### src/rtl/pipe_pkg.sv
// Shared definitions for the 4-stage pipeline controller: branch-select
// encodings, the NOP opcode, the default register address width and the
// EX-stage branch resolution helper.
package pipe_pkg;

    localparam int RA_W = 4;

    localparam logic [6:0] NOP_OPCODE = 7'b0000000;

    typedef enum logic [1:0] {
        BS_INC  = 2'b00,
        BS_COND = 2'b01,
        BS_JMP  = 2'b10,
        BS_BRA  = 2'b11
    } bs_e;

    // Decide whether the instruction held in EX redirects the PC.
    // BS_COND with PS=0 is branch-on-zero, PS=1 is branch-on-nonzero.
    function automatic logic branch_taken(
        input logic       valid,
        input logic [1:0] bs,
        input logic       ps,
        input logic       z
    );
        logic take_s;
        case (bs)
            BS_INC:  take_s = 1'b0;
            BS_COND: take_s = (z != ps);
            BS_JMP:  take_s = 1'b1;
            BS_BRA:  take_s = 1'b1;
            default: take_s = 1'b0;
        endcase
        return valid & take_s;
    endfunction

endpackage

### src/rtl/pipeline_controller_if.sv
// Bundle of the instruction-memory, decoder and datapath control signals
// between the pipeline controller (master) and its environment (slave).
interface pipeline_controller_if #(
    parameter int PC_W = 32,
    parameter int RA_W = 4
);
    // instruction memory
    logic [31:0]     IMEM_DATA;
    logic            IMEM_READY;
    logic [PC_W-1:0] IMEM_ADDR;
    // decoder side
    logic [31:0]     IR;
    logic            DOF_VALID;
    logic            RW;
    logic [RA_W-1:0] DA;
    logic [RA_W-1:0] AA;
    logic [RA_W-1:0] BA;
    logic            MA;
    logic            MB;
    logic [1:0]      BS;
    logic            PS;
    // datapath side
    logic            Z;
    logic [PC_W-1:0] BR_TARGET;
    logic            EX_VALID;
    logic            WB_VALID;
    logic [RA_W-1:0] WB_DA;
    logic            STALL;
    logic            FLUSH;

    modport master (
        input  IMEM_DATA, IMEM_READY, RW, DA, AA, BA, MA, MB, BS, PS, Z, BR_TARGET,
        output IMEM_ADDR, IR, DOF_VALID, EX_VALID, WB_VALID, WB_DA, STALL, FLUSH
    );

    modport slave (
        output IMEM_DATA, IMEM_READY, RW, DA, AA, BA, MA, MB, BS, PS, Z, BR_TARGET,
        input  IMEM_ADDR, IR, DOF_VALID, EX_VALID, WB_VALID, WB_DA, STALL, FLUSH
    );

endinterface

### src/rtl/hazard_detect.sv
// RAW hazard detection between the DOF-stage source operands and the
// destinations of the instructions currently in EX and WB. No forwarding
// exists, and R0 is treated like any other register.
module hazard_detect #(
    parameter int RA_W = 4
) (
    input  logic            dof_valid,
    input  logic            ma,
    input  logic            mb,
    input  logic [RA_W-1:0] aa,
    input  logic [RA_W-1:0] ba,
    input  logic            ex_valid,
    input  logic            ex_rw,
    input  logic [RA_W-1:0] ex_da,
    input  logic            wb_valid,
    input  logic            wb_rw,
    input  logic [RA_W-1:0] wb_da,
    output logic            hz_ex,
    output logic            hz_wb
);

    logic src_a_s;
    logic src_b_s;

    // Compare live register sources against live register-writing destinations.
    always_comb begin
        src_a_s = dof_valid & ~ma;
        src_b_s = dof_valid & ~mb;
        hz_ex   = ex_valid & ex_rw &
                  ((src_a_s & (aa == ex_da)) | (src_b_s & (ba == ex_da)));
        hz_wb   = wb_valid & wb_rw &
                  ((src_a_s & (aa == wb_da)) | (src_b_s & (ba == wb_da)));
    end

endmodule

### src/rtl/pipeline_controller.sv
// Sequencer for the IF / DOF / EX / WB pipeline. Owns the PC, the IF/DOF
// instruction register and the per-stage valid/destination tags; stalls on
// RAW hazards and flushes on branches resolved in EX (flush beats stall).
module pipeline_controller #(
    parameter int              PC_W     = 32,
    parameter int              RA_W     = pipe_pkg::RA_W,
    parameter logic [PC_W-1:0] RESET_PC = {PC_W{1'b0}}
) (
    input  logic                  CLK,
    input  logic                  RESET,
    pipeline_controller_if.master bus
);

    import pipe_pkg::*;

    // IF/DOF state
    logic [PC_W-1:0] pc_r;
    logic [31:0]     ir_r;
    logic            dof_valid_r;
    // EX state
    logic            ex_valid_r;
    logic            ex_rw_r;
    logic [RA_W-1:0] ex_da_r;
    logic [1:0]      ex_bs_r;
    logic            ex_ps_r;
    // WB state
    logic            wb_valid_r;
    logic            wb_rw_r;
    logic [RA_W-1:0] wb_da_r;
    // control
    logic            hz_ex_s;
    logic            hz_wb_s;
    logic            flush_s;
    logic            stall_s;
    logic            fetch_s;

    hazard_detect #(.RA_W(RA_W)) u_hazard (
        .dof_valid (dof_valid_r),
        .ma        (bus.MA),
        .mb        (bus.MB),
        .aa        (bus.AA),
        .ba        (bus.BA),
        .ex_valid  (ex_valid_r),
        .ex_rw     (ex_rw_r),
        .ex_da     (ex_da_r),
        .wb_valid  (wb_valid_r),
        .wb_rw     (wb_rw_r),
        .wb_da     (wb_da_r),
        .hz_ex     (hz_ex_s),
        .hz_wb     (hz_wb_s)
    );

    // Resolve branch in EX; a taken branch kills the DOF instruction, so its stall is dropped.
    always_comb begin
        flush_s = branch_taken(ex_valid_r, ex_bs_r, ex_ps_r, bus.Z);
        stall_s = (hz_ex_s | hz_wb_s) & ~flush_s;
        fetch_s = ~flush_s & ~stall_s & bus.IMEM_READY;
    end

    // PC, instruction register and DOF valid: redirect, hold, or fetch.
    always_ff @(posedge CLK or posedge RESET) begin
        if (RESET) begin
            pc_r        <= RESET_PC;
            ir_r        <= {NOP_OPCODE, 25'b0};
            dof_valid_r <= 1'b0;
        end else if (flush_s) begin
            pc_r        <= bus.BR_TARGET;
            ir_r        <= ir_r;
            dof_valid_r <= 1'b0;
        end else if (stall_s) begin
            pc_r        <= pc_r;
            ir_r        <= ir_r;
            dof_valid_r <= dof_valid_r;
        end else if (fetch_s) begin
            pc_r        <= pc_r + {{(PC_W-1){1'b0}}, 1'b1};
            ir_r        <= bus.IMEM_DATA;
            dof_valid_r <= 1'b1;
        end else begin
            pc_r        <= pc_r;
            ir_r        <= ir_r;
            dof_valid_r <= 1'b0;
        end
    end

    // EX stage: take the decoded DOF tags; insert a bubble on stall or flush.
    always_ff @(posedge CLK or posedge RESET) begin
        if (RESET) begin
            ex_valid_r <= 1'b0;
            ex_rw_r    <= 1'b0;
            ex_da_r    <= {RA_W{1'b0}};
            ex_bs_r    <= 2'b00;
            ex_ps_r    <= 1'b0;
        end else begin
            ex_rw_r    <= bus.RW;
            ex_da_r    <= bus.DA;
            ex_bs_r    <= bus.BS;
            ex_ps_r    <= bus.PS;
            if (flush_s || stall_s) begin
                ex_valid_r <= 1'b0;
            end else begin
                ex_valid_r <= dof_valid_r;
            end
        end
    end

    // WB stage: always advances from EX, including the branch instruction itself.
    always_ff @(posedge CLK or posedge RESET) begin
        if (RESET) begin
            wb_valid_r <= 1'b0;
            wb_rw_r    <= 1'b0;
            wb_da_r    <= {RA_W{1'b0}};
        end else begin
            wb_valid_r <= ex_valid_r;
            wb_rw_r    <= ex_rw_r;
            wb_da_r    <= ex_da_r;
        end
    end

    // Drive the bus from the stage registers and the control decisions.
    always_comb begin
        bus.IMEM_ADDR = pc_r;
        bus.IR        = ir_r;
        bus.DOF_VALID = dof_valid_r;
        bus.EX_VALID  = ex_valid_r;
        bus.WB_VALID  = wb_valid_r;
        bus.WB_DA     = wb_da_r;
        bus.STALL     = stall_s;
        bus.FLUSH     = flush_s;
    end

endmodule
### src/flat_wrapper.sv
// flat-port wrapper written by rule: the top's interface ports become plain ports
module pipeline_controller_flat import pipe_pkg::*;
#(
    parameter int              PC_W     = 32,
    parameter int              RA_W     = pipe_pkg::RA_W,
    parameter logic [PC_W-1:0] RESET_PC = {PC_W{1'b0}}
)
  (CLK, RESET, bus_IMEM_DATA, bus_IMEM_READY, bus_RW, bus_DA, bus_AA, bus_BA, bus_MA, bus_MB, bus_BS, bus_PS, bus_Z, bus_BR_TARGET, bus_IMEM_ADDR, bus_IR, bus_DOF_VALID, bus_EX_VALID, bus_WB_VALID, bus_WB_DA, bus_STALL, bus_FLUSH);
  pipeline_controller_if #(.PC_W(PC_W), .RA_W(RA_W)) bus_i ();
  input  logic CLK;
  input  logic RESET;
  input wire logic [$bits(bus_i.IMEM_DATA)-1:0] bus_IMEM_DATA;
  input wire logic [$bits(bus_i.IMEM_READY)-1:0] bus_IMEM_READY;
  input wire logic [$bits(bus_i.RW)-1:0] bus_RW;
  input wire logic [$bits(bus_i.DA)-1:0] bus_DA;
  input wire logic [$bits(bus_i.AA)-1:0] bus_AA;
  input wire logic [$bits(bus_i.BA)-1:0] bus_BA;
  input wire logic [$bits(bus_i.MA)-1:0] bus_MA;
  input wire logic [$bits(bus_i.MB)-1:0] bus_MB;
  input wire logic [$bits(bus_i.BS)-1:0] bus_BS;
  input wire logic [$bits(bus_i.PS)-1:0] bus_PS;
  input wire logic [$bits(bus_i.Z)-1:0] bus_Z;
  input wire logic [$bits(bus_i.BR_TARGET)-1:0] bus_BR_TARGET;
  output wire logic [$bits(bus_i.IMEM_ADDR)-1:0] bus_IMEM_ADDR;
  output wire logic [$bits(bus_i.IR)-1:0] bus_IR;
  output wire logic [$bits(bus_i.DOF_VALID)-1:0] bus_DOF_VALID;
  output wire logic [$bits(bus_i.EX_VALID)-1:0] bus_EX_VALID;
  output wire logic [$bits(bus_i.WB_VALID)-1:0] bus_WB_VALID;
  output wire logic [$bits(bus_i.WB_DA)-1:0] bus_WB_DA;
  output wire logic [$bits(bus_i.STALL)-1:0] bus_STALL;
  output wire logic [$bits(bus_i.FLUSH)-1:0] bus_FLUSH;
  assign bus_i.IMEM_DATA = bus_IMEM_DATA;
  assign bus_i.IMEM_READY = bus_IMEM_READY;
  assign bus_i.RW = bus_RW;
  assign bus_i.DA = bus_DA;
  assign bus_i.AA = bus_AA;
  assign bus_i.BA = bus_BA;
  assign bus_i.MA = bus_MA;
  assign bus_i.MB = bus_MB;
  assign bus_i.BS = bus_BS;
  assign bus_i.PS = bus_PS;
  assign bus_i.Z = bus_Z;
  assign bus_i.BR_TARGET = bus_BR_TARGET;
  assign bus_IMEM_ADDR = bus_i.IMEM_ADDR;
  assign bus_IR = bus_i.IR;
  assign bus_DOF_VALID = bus_i.DOF_VALID;
  assign bus_EX_VALID = bus_i.EX_VALID;
  assign bus_WB_VALID = bus_i.WB_VALID;
  assign bus_WB_DA = bus_i.WB_DA;
  assign bus_STALL = bus_i.STALL;
  assign bus_FLUSH = bus_i.FLUSH;
  pipeline_controller #(.PC_W(PC_W), .RA_W(RA_W), .RESET_PC(RESET_PC)) u_core (.CLK(CLK), .RESET(RESET), .bus(bus_i));
endmodule
### config.mk
export PLATFORM = asap7
export DESIGN_NAME = pipeline_controller_flat
export DESIGN_NICKNAME = d
export VERILOG_FILES = /design/src/rtl/pipe_pkg.sv /design/src/rtl/pipeline_controller_if.sv /design/src/rtl/hazard_detect.sv /design/src/rtl/pipeline_controller.sv /design/src/flat_wrapper.sv
export SDC_FILE = /design/constraint.sdc
export NUM_CORES = 1
export LEC_CHECK = 0
export ABC_CLOCK_PERIOD_IN_PS = 560
export BUFFER_PORTS_ARGS = -buffer_cell BUFx2_ASAP7_75t_R
export CAP_MARGIN = 20
export CORE_ASPECT_RATIO = 1.5
export CORE_UTILIZATION = 57
export CORNER = TC
export CTS_CLUSTER_DIAMETER = 20
export DETAILED_ROUTE_END_ITERATION = 7
export PLACE_DENSITY = 0.92
export SETUP_SLACK_MARGIN = 2.0
export SLEW_MARGIN = 5
export SYNTH_ARGS = -nofsm -noshare
export SYNTH_HDL_FRONTEND = slang
export SYNTH_SLANG_ARGS = --single-unit
export TNS_END_PERCENT = 100
### constraint.sdc
# times in ps, capacitances in fF
create_clock -name CLK -period 560 [get_ports CLK]
set_clock_uncertainty 15 [all_clocks]
set_input_delay 28 -clock CLK [delete_from_list [all_inputs] [get_ports CLK]]
set_output_delay 28 -clock CLK [all_outputs]
set_load 0.5 [all_outputs]
==> summary.txt, run 1 <==
cell mode on critical path = OA21x2
Post-DRT Antenna Nets = 0
Tcrit/Tclk final = 81.1%
number of remaining DRC errors = 0
relative slew slack = 36.4%
Int Pwr = 0.000344 W
vias in the first global route = 5992
Post-CTS Setup Repair Bufs = 0
cell row count = 48
1st-pass router iterations = 4
clock-pin transition on the worst setup and hold timing paths = 26 ps
min Tclk post-route = 454 ps
Routed WL per cell = 2.11 um
M2 global-route usage = 27.9%
flops & latches, synth = 80
Crit-path slowest cell = OR2x2
yosys warns = 1
r2r startpoint = u_core.ex_ps_r$_DFF_PP0_
total gr overflow = 0
clock buffer depth = 2
worst r2r path cells = 9
Hold Crit Class = in -> reg
sequential power share = 43.3%
DR vias = 6307
final hold vios = 0
crit-path cells = XOR2x2 > OA21x2 > OR2x2 > INVx1 > OR4x1 > BUFx6f > NAND2x1 > OA21x2 > BUFx2
Seq/Total Area, Yosys = 46.6%
CP max stage delay = 77 ps
routed wire length = 2.01 mm
top cell type by total area after synthesis = DFFASRHQNx1
fin cells = 954
fmax = 2200 MHz
Main synth FF type = DFFASRHQNx1
Avg Cell Area, Syn = 0.141 um2
layer with the highest usage = M3
grt M3 use = 32.5%
Final Max Tran Viols = 0
Core ar. = 113 um2
Inst Count DP = 776
Hold Path Stages = 4
Worst Tran Pin Value = 203 ps
Netlist cell types = 29
CTS H-tree depth = 3
NetSw = 0.000193 W
Pwr Density = 5650 nW/um2
CP Max Fanout = 67
Sw Ratio = 35.9%
Die X = 10.7 um
static leakage = 65.3 nW
CTS tree = built
CTS Sinks = 80
Final setup viols = 0
Avg Vias per Cell = 6.61
combinational power share = 38.1%
Hold Buf Count CTS = 149
total global routing track utilization = 14.5%
Worst-Skew Late Latency = 66 ps
Hold Path Sink = u_core.bus.IMEM_ADDR[10]$_DFFE_PP0P_
cells after synthesis = 462
Core Util, Final = 84.4%
most common cell in the netlist = INVx1
FF-to-FF setup slack = 106 ps
Synth area leaders = DFFASRHQNx1 (47%), XNOR2x2 (8.6%), INVx1 (5.8%)
crit end category = flop
r2r endpoint = u_core.bus.IR[6]$_DFFE_PP0P_
DIE AREA = 162 um2
synthesis-to-finish area growth = 46.1%
CP Launch Type = flop
post-CTS sizing = 0
RSZ-0062 raised after global routing = no
DIE HEIGHT = 15.1 um
global-route wire length before repair = 2.97 mm
crit path DAT = 489 ps
largest net degree at the start of global routing = 68
share of cells above drive strength 1 = 52.3%
CTS buffer count = 9
Synth top cells by count = INVx1 (86), DFFASRHQNx1 (80), NAND2x1 (38), XNOR2x2 (35), OA21x2 (34)
number of max-cap violations = 0
Iter 0 DRT Violations = 130
Post-synth ARST share = 100%
gp weighted congestion = 0.583
Crit path required time = 595 ps
Yosys top cell area share = 46.6%
outcome = completed
Root Driver = BUFx4
n_diodes = 0
Clock power frac = 18.5%
M4 Use GR = 5.28%
total chip power = 0.000537 W
synthesized area = 65.1 um2
count of input and output buffers = 158
Crit Path Class = reg -> reg
Final nets = 940
Ports = 159
maximum VDD drop = 2.28 mV
Initial Util = 57.8%
Fin Setup TNS = 0 ps
hold_sp = bus_BR_TARGET[10]
Post-DP HPWL = 1.16 mm
-- placed cells by master (no fill, tap or decap), drive strengths merged, types with 7 or more instances in the layout --
cell,synthesis,layout
AND2,25,25
AND3,17,17
AND4,11,11
AO21,22,22
BUF,22,333
DFFASRHQN,80,80
INV,86,91
NAND2,38,38
NOR2,10,10
OA21,34,34
OA211,7,7
OR3,17,17
OR4,20,20
OR5,8,8
TIEHI,1,80
XNOR2,35,35
-- how the worst max path moves through the flow --
stage / from / endpoint / slack (ps) / depth (start not counted)
3_5_place_dp: u_core.ex_ps_r$_DFF_PP0_ / u_core.bus.IMEM_ADDR[13]$_DFFE_PP0P_ / 149 / 8
5_1_grt: u_core.ex_ps_r$_DFF_PP0_ / u_core.bus.IR[6]$_DFFE_PP0P_ / 106 / 9
4_1_cts: u_core.ex_ps_r$_DFF_PP0_ / bus_FLUSH / 131 / 6
6_report: u_core.ex_ps_r$_DFF_PP0_ / u_core.bus.IR[6]$_DFFE_PP0P_ / 106 / 9
3_3_place_gp: u_core.ex_ps_r$_DFF_PP0_ / u_core.bus.IR[6]$_DFFE_PP0P_ / 159 / 8
2_1_floorplan: u_core.bus.DOF_VALID$_DFFE_PP0P_ / u_core.bus.IMEM_ADDR[13]$_DFFE_PP0P_ / 218 / 8
-- worst max-delay path: cells and delay by family, from the launching register on --
family / cells / cell delay [ps]
xor+xnor: 1 / 37
buf+inv: 3 / 83
compound gates: 2 / 51
simple gates: 3 / 155
flops: 1 / 65
-- per-stage QoR --
| stage | worst slack [ps] | cell area (um2) | hold slack, ps |
|---|---|---|---|
| after global routing | 106 | 95.1 | -0.221 |
| final | 106 | 95.1 | 0.810 |
| after global placement | 159 | 81.5 | 18.4 |
| after detailed placement | 149 | 81.5 | 18.5 |
| after CTS | 131 | 94.1 | 0.0162 |
| after floorplan | 218 | 68.5 | 2.62 |
-- flip-flops by register name, indices dropped and copies added (netlist names), 2 cells and up --
register              cells
u_core.bus.IR            32
u_core.bus.IMEM_ADDR     32
u_core.ex_da_r            4
u_core.bus.WB_DA          4
u_core.ex_bs_r            2
-- power by group through the flow --
stage / clock network (W) / registers [W] / logic (W)
3_3_place_gp: 0 / 0.000233 / 0.000174
3_5_place_dp: 0 / 0.000234 / 0.000178
4_1_cts: 0.0000972 / 0.000230 / 0.000196
5_1_grt: 0.000103 / 0.000234 / 0.000214
2_1_floorplan: 0 / 0.000228 / 0.000122
6_report: 0.0000995 / 0.000233 / 0.000205
-- per-layer routing --
metal	vias up	routed length, um
M1	2219	-
M2	3315	542
M3	690	1090
M4	83	287
M5	0	85
M6	0	0
M7	-	0
-- kinds of logic after synthesis --
logic type,count (synthesis),synth area share [%]
AO/OA/AOI/OAI,78,13.1
XOR/XNOR,36,8.87
buffers and inverters,108,8.31
flip-flops,80,46.6
other,1,0.0672
AND/OR/NAND/NOR,159,23.0
-- layout make-up --
class	instances	area (um2)
well taps	96	2.80
tie cells	80	3.50
clock inverters	6	0.744
flip-flops and latches	80	30.3
multi-input cells	273	29.3
fillers	397	17.6
inverters	86	3.78
repair buffers	324	23.7
clock buffers	9	0.919
Power figures use the tool's default switching activity.
==> run 2: changes to the inputs <==
- ABC_CLOCK_PERIOD_IN_PS: 560 -> 400
- CORE_UTILIZATION: 57 -> 48
- PLACE_DENSITY: 0.92 -> 0.83
- clock period: 560 -> 400 ps (I/O delays scaled with it)
==> summary.txt, run 2 (synthesis results as in run 1) <==
outcome = completed
most frequent cells in the layout = BUFx2 (353), INVx1 (85), DFFASRHQNx1 (80), TIEHIx1 (80), NAND2x1 (37)
fmax = 2600 MHz
share of cells above drive strength 1 = 54.7% (+2.3 points)
Final setup viols = 0 (unchanged)
CTS Sinks = 80 (unchanged)
Pwr Density = 7740 nW/um2 (+37%)
worst r2r path cells = 8 (-1)
Ports = 159 (unchanged)
1st-pass router iterations = 4 (unchanged)
crit end category = output pin
crit-path cells = XNOR2x2 > OR4x1 > OA22x2 > BUFx4f > NAND2x2 > AND2x2 > BUFx2
Crit path required time = 365 ps (-230 ps)
final hold vios = 0 (unchanged)
clock buffer depth = 2 (unchanged)
cell row count = 52 (+8.3%)
RSZ-0062 raised after global routing = no
CP Max Fanout = 18 (-73%)
Post-Place Worst Slack = 48.1 ps (-101 ps)
CTS H-tree depth = 3 (unchanged)
Initial Util = 49.1% (-8.7 points)
n_diodes = 0 (unchanged)
most common cell after layout, fill and taps aside = BUFx2
clock-pin transition on the worst setup and hold timing paths = 29 ps (+3 ps)
number of remaining DRC errors = 0 (unchanged)
crit path DAT = 350 ps (-140 ps)
CP max stage delay = 72 ps (-4 ps)
Worst Tran Pin Value = 192 ps (-11.3 ps)
Final Max Tran Viols = 0 (unchanged)
relative slew slack = 39.9% (+3.5 points)
number of max-cap violations = 0 (unchanged)
Worst-Skew Late Latency = 65 ps (about the same)
total global routing track utilization = 11.5% (-3.0 points)
Final WS setup = 15.4 ps (-90.4 ps)
design area = 98.7 um2 (+3.8%)
Crit Path Class = reg -> out
Routed WL per cell = 1.85 um (-12%)
CP Launch Type = flop
Post-DP HPWL = 1.19 mm (+2.7%)
largest net degree at the start of global routing = 46 (-32%)
Hold Path Stages = 5 (+1)
Tcrit/Tclk final = 96.1%
Hold Crit Class = in -> reg
Final nets = 982 (+4.5%)
maximum VDD drop = 3.13 mV (+37%)
Avg Vias per Cell = 6.05 (-8.6%)
Fin Setup TNS = 0 ps (unchanged)
DIE AREA = 187 um2 (+16%)
total gr overflow = 0 (unchanged)
static leakage = 69.5 nW (+6.4%)
Post-DRT Antenna Nets = 0 (unchanged)
min Tclk post-route = 385 ps
CTS buffer count = 9 (unchanged)
gp weighted congestion = 0.578 (-0.81%)
DIE HEIGHT = 16.3 um (+7.8%)
DR vias = 6070 (-3.8%)
vias in the first global route = 5942 (-0.83%)
CTS tree = built
Core ar. = 133 um2 (+18%)
Iter 0 DRT Violations = 122 (-6.2%)
Crit-path slowest cell = DFFASRHQNx1
synthesis-to-finish area growth = 51.7%
count of input and output buffers = 158 (unchanged)
Root Driver = BUFx4
Die X = 11.5 um (+7.3%)
Cell Area, Placed = 82.5 um2 (+1.2%)
global-route wire length before repair = 2.82 mm (-5.1%)
routed wire length = 1.86 mm (-7.4%)
-- run 2: changes by cell type in the layout (fill, tap and decap cells not counted) --
cell / before / now
NAND2x1: 38 / 37
BUFx4f: 0 / 1
BUFx6f: 1 / 3
BUFx2: 321 / 353
BUFx3: 2 / 9
NAND2x2: 0 / 1
-- run 2: what timing repair did --
| item | 4_1_cts | 5_1_grt |
|---|---|---|
| setup buffers | 2 | 0 |
| gates resized for setup | 0 | 4 |
| endpoints found under the setup margin | 1 | 1 |
| hold buffers | 164 | 31 |
| endpoints found under the hold margin | 113 | 17 |
-- run 2: metrics by stage --
step / power (W) / cells / utilization [%] / hold WS (ps)
2_1_floorplan: 0.000490 / 541 / - / -5.38
3_3_place_gp: 0.000578 / 792 / 62.2 / 10.5
3_5_place_dp: 0.000584 / 792 / 62.2 / 10.5
4_1_cts: 0.000753 / 973 / 72.6 / -30.1
5_1_grt: 0.000789 / 1004 / 74.4 / 1.42
6_report: 0.000764 / 1004 / 74.4 / 3.93
-- run 2: power by group --
| part | total, W | switching (W) | internal [W] |
|---|---|---|---|
| sequential | 0.000318 | 0.0000501 | 0.000268 |
| combinational | 0.000310 | 0.000128 | 0.000182 |
| clock | 0.000136 | 0.0000875 | 0.0000485 |
-- run 2: layer usage --
layer / vias to the layer above / global-route usage [%] / wire (um) / part of all wire [%]
M6: 0 / 0 / 0 / 0
M5: 0 / 3.56 / 83 / 4.5
M7: - / 0 / 0 / 0
M2: 3191 / 22.1 / 547 / 29
M1: 2303 / - / - / -
M4: 86 / 4.13 / 225 / 12
M3: 490 / 26.2 / 1000 / 54
-- run 2: worst paths after layout --
check | startpoint | to | slack [ps]
setup / recovery | u_core.ex_da_r[0]$_DFF_PP0_ | bus_STALL | 15
hold reg to reg | u_core.ex_rw_r$_DFF_PP0_ | u_core.wb_rw_r$_DFF_PP0_ | 41
min in group asynchronous | RESET | u_core.bus.WB_DA[3]$_DFF_PP0_ | 11
setup reg to reg | u_core.bus.WB_DA[0]$_DFF_PP0_ | u_core.bus.IR[30]$_DFFE_PP0P_ | 31
max in group asynchronous | RESET | u_core.bus.IMEM_ADDR[11]$_DFFE_PP0P_ | 243
hold / removal | bus_RW | u_core.ex_rw_r$_DFF_PP0_ | 4
-- run 2: layout make-up --
type / instances / area, um2
Multi-Input combinational cell: 273 / 29.4
Fill cell: 552 / 33.9
Tap cell: 104 / 3.03
Clock inverter: 6 / 0.744
Timing Repair Buffer: 366 / 27.1
Sequential cell: 80 / 30.3
Inverter: 86 / 3.78
Tie cell: 80 / 3.50
Clock buffer: 9 / 0.919
-- run 2: worst max-delay path: cells and delay by family (launching register included) --
family / cells / cell delay, ps
AO/OA/AOI/OAI: 1 / 33
XOR/XNOR: 1 / 41
buffers and inverters: 2 / 48
flip-flops: 1 / 72
AND/OR/NAND/NOR: 3 / 86
==> run 3: changes to the inputs <==
- ABC_CLOCK_PERIOD_IN_PS: 400 -> not set
- REMOVE_ABC_BUFFERS: not set -> 1
==> summary.txt, run 3 (synthesis results as in run 1) <==
outcome = completed
CP max stage delay = 72 ps (about the same)
routed wire length = 1.82 mm (-2.2%)
Post-DP HPWL = 1.17 mm (-2.3%)
Die X = 11.5 um (unchanged)
total global routing track utilization = 11.5% (-0.023 points)
DR vias = 6135 (+1.1%)
post-route M2 wirelength = 532 um (-2.7%)
CTS Sinks = 80 (unchanged)
vias in the first global route = 6037 (+1.6%)
Final nets = 983 (+0.10%)
1st-pass router iterations = 4 (unchanged)
count of input and output buffers = 158 (unchanged)
relative slew slack = 34.1% (-5.9 points)
Final WS setup = 15.5 ps (+0.0935 ps)
clock buffer depth = 2 (unchanged)
hold_sp = bus_DA[1]
Post-DRT Antenna Nets = 0 (unchanged)
Core Util, Final = 74.5% (+0.077 points)
global-route wire length before repair = 2.80 mm (-0.57%)
M3 WL = 980 um (-2.3%)
total chip power = 0.000776 W (+1.5%)
Crit path max-delay family = simple AND/OR/NAND/NOR gates
maximum VDD drop = 3.20 mV (+2.2%)
worst r2r path cells = 7 (-1)
Routed WL per cell = 1.81 um (-2.3%)
crit end category = output pin
Final Max Tran Viols = 0 (unchanged)
crit-path cells = XNOR2x2 > OR4x1 > OA22x2 > BUFx6f > NAND2x2 > AND2x2 > BUFx2
r2r startpoint = u_core.ex_da_r[0]$_DFF_PP0_
Crit Path Class = reg -> out
Min Hold Slack = 3.30 ps (-0.632 ps)
Hold Path Sink = u_core.ex_da_r[1]$_DFF_PP0_
Core ar. = 133 um2 (unchanged)
DIE AREA = 187 um2 (unchanged)
r2r endpoint = u_core.bus.IR[5]$_DFFE_PP0P_
Post-Place Worst Slack = 44.4 ps (-3.76 ps)
design area = 98.8 um2 (+0.10%)
CTS buffer count = 9 (unchanged)
CTS tree = built
Crit-path slowest cell = DFFASRHQNx1
static leakage = 70.0 nW (+0.67%)
share of cells above drive strength 1 = 54.8% (+0.10 points)
most common cell after layout, fill and taps aside = BUFx2
Iter 0 DRT Violations = 147 (+20%)
Hold Path Stages = 5 (unchanged)
Avg Vias per Cell = 6.10 (+0.87%)
WP buf/inv = 2 (unchanged)
Root Driver = BUFx4
largest net degree at the start of global routing = 62 (+35%)
CP Max Fanout = 18 (unchanged)
synthesis-to-finish area growth = 51.9%
DIE HEIGHT = 16.3 um (unchanged)
Final setup viols = 0 (unchanged)
CTS H-tree depth = 3 (unchanged)
RSZ-0062 raised after global routing = no
fmax = 2600 MHz (about the same)
# fillers = 592 (+7.2%)
Cell Area, Placed = 82.4 um2 (-0.21%)
most frequent cells in the layout = BUFx2 (356), INVx1 (85), DFFASRHQNx1 (80), TIEHIx1 (80), NAND2x1 (37)
number of max-cap violations = 0 (unchanged)
M4 wire length = 227 um (+0.89%)
clock-pin transition on the worst setup and hold timing paths = 29 ps (about the same)
Initial Util = 49.1% (unchanged)
min Tclk post-route = 384 ps (-0.0935 ps)
Tcrit/Tclk final = 96.1% (about the same)
Worst Tran Pin Value = 211 ps (+18.8 ps)
FF-to-FF setup slack = 26 ps (-5 ps)
final hold vios = 0 (unchanged)
Pwr Density = 7850 nW/um2 (+1.4%)
Worst-Skew Late Latency = 66 ps (about the same)
CP Launch Type = flop
Crit path required time = 365 ps (about the same)
Ports = 159 (unchanged)
crit path DAT = 349 ps (about the same)
gp weighted congestion = 0.578 (-0.14%)
total gr overflow = 0 (unchanged)
number of remaining DRC errors = 0 (unchanged)
cell row count = 52 (unchanged)
Hold Crit Class = in -> reg
n_diodes = 0 (unchanged)
-- run 3: changes by cell type in the layout (fill, tap and decap cells not counted) --
| cell | before | now |
|---|---|---|
| BUFx4f | 1 | 0 |
| INVx6 | 0 | 2 |
| BUFx10 | 0 | 1 |
| BUFx3 | 9 | 8 |
| CKINVDCx5p33 | 1 | 0 |
| BUFx2 | 353 | 356 |
| BUFx6f | 3 | 4 |
| INVx3 | 2 | 1 |
| INVx5 | 1 | 0 |
-- run 3: per-layer routing --
| metal | track usage (%) | vias up | share of wire [%] |
|---|---|---|---|
| M7 | 0 | - | 0 |
| M6 | 0 | 0 | 0 |
| M5 | 3.85 | 2 | 4.3 |
| M4 | 4.32 | 90 | 12 |
| M3 | 25.6 | 524 | 54 |
| M2 | 22.2 | 3213 | 29 |
| M1 | - | 2306 | - |
-- run 3: layout make-up --
| class | instances | area (um2) | share of cell area [%] |
|---|---|---|---|
| Inverter | 86 | 3.78 | 3.82 |
| Clock inverter | 5 | 0.481 | 0.487 |
| Tie cell | 80 | 3.50 | 3.54 |
| Tap cell | 104 | 3.03 | 3.07 |
| Sequential cell | 80 | 30.3 | 30.7 |
| Multi-Input combinational cell | 273 | 29.4 | 29.7 |
| Timing Repair Buffer | 367 | 27.2 | 27.5 |
| Clock buffer | 11 | 1.20 | 1.21 |
-- run 3: worst max-delay path by stage --
stage | cells past startpoint | start | end | slack, ps
2_1_floorplan | 7 | u_core.ex_ps_r$_DFF_PP0_ | u_core.bus.IMEM_ADDR[13]$_DFFE_PP0P_ | -280
3_3_place_gp | 6 | u_core.bus.IMEM_ADDR[14]$_DFFE_PP0P_ | u_core.bus.IMEM_ADDR[24]$_DFFE_PP0P_ | 48
3_5_place_dp | 6 | u_core.bus.IMEM_ADDR[14]$_DFFE_PP0P_ | u_core.bus.IMEM_ADDR[24]$_DFFE_PP0P_ | 44
4_1_cts | 7 | u_core.bus.WB_DA[0]$_DFF_PP0_ | bus_STALL | 4
5_1_grt | 7 | u_core.ex_da_r[2]$_DFF_PP0_ | bus_STALL | 8
6_report | 7 | u_core.ex_da_r[0]$_DFF_PP0_ | bus_STALL | 16
-- run 3: metrics by stage --
stage	instances	setup TNS, ps
after CTS	971	0
final	1006	0
after global routing	1006	0
after detailed placement	790	0
after global placement	790	0
after floorplan	519	-8962
-- run 3: repair_timing --
action,4_1_cts,5_1_grt
hold buffers,163,34
endpoints found under the hold margin,116,62
setup buffers,2,1
resized for setup,1,4
setup endpoints to repair,1,1
-- run 3: report_power, final --
part           leakage [nW]  switching [W]  internal (W)
Combinational          53.4       0.000124      0.000181
Sequential             14.5      0.0000525      0.000268
Clock                  2.04      0.0000908     0.0000604
-- run 3: worst reg2reg max path, delay by kind of cell (launching register included) --
kind	cells	stage delay (ps)
compound gates	2	89
xor+xnor	1	42
buf+inv	2	66
simple gates	2	75
flops	1	72
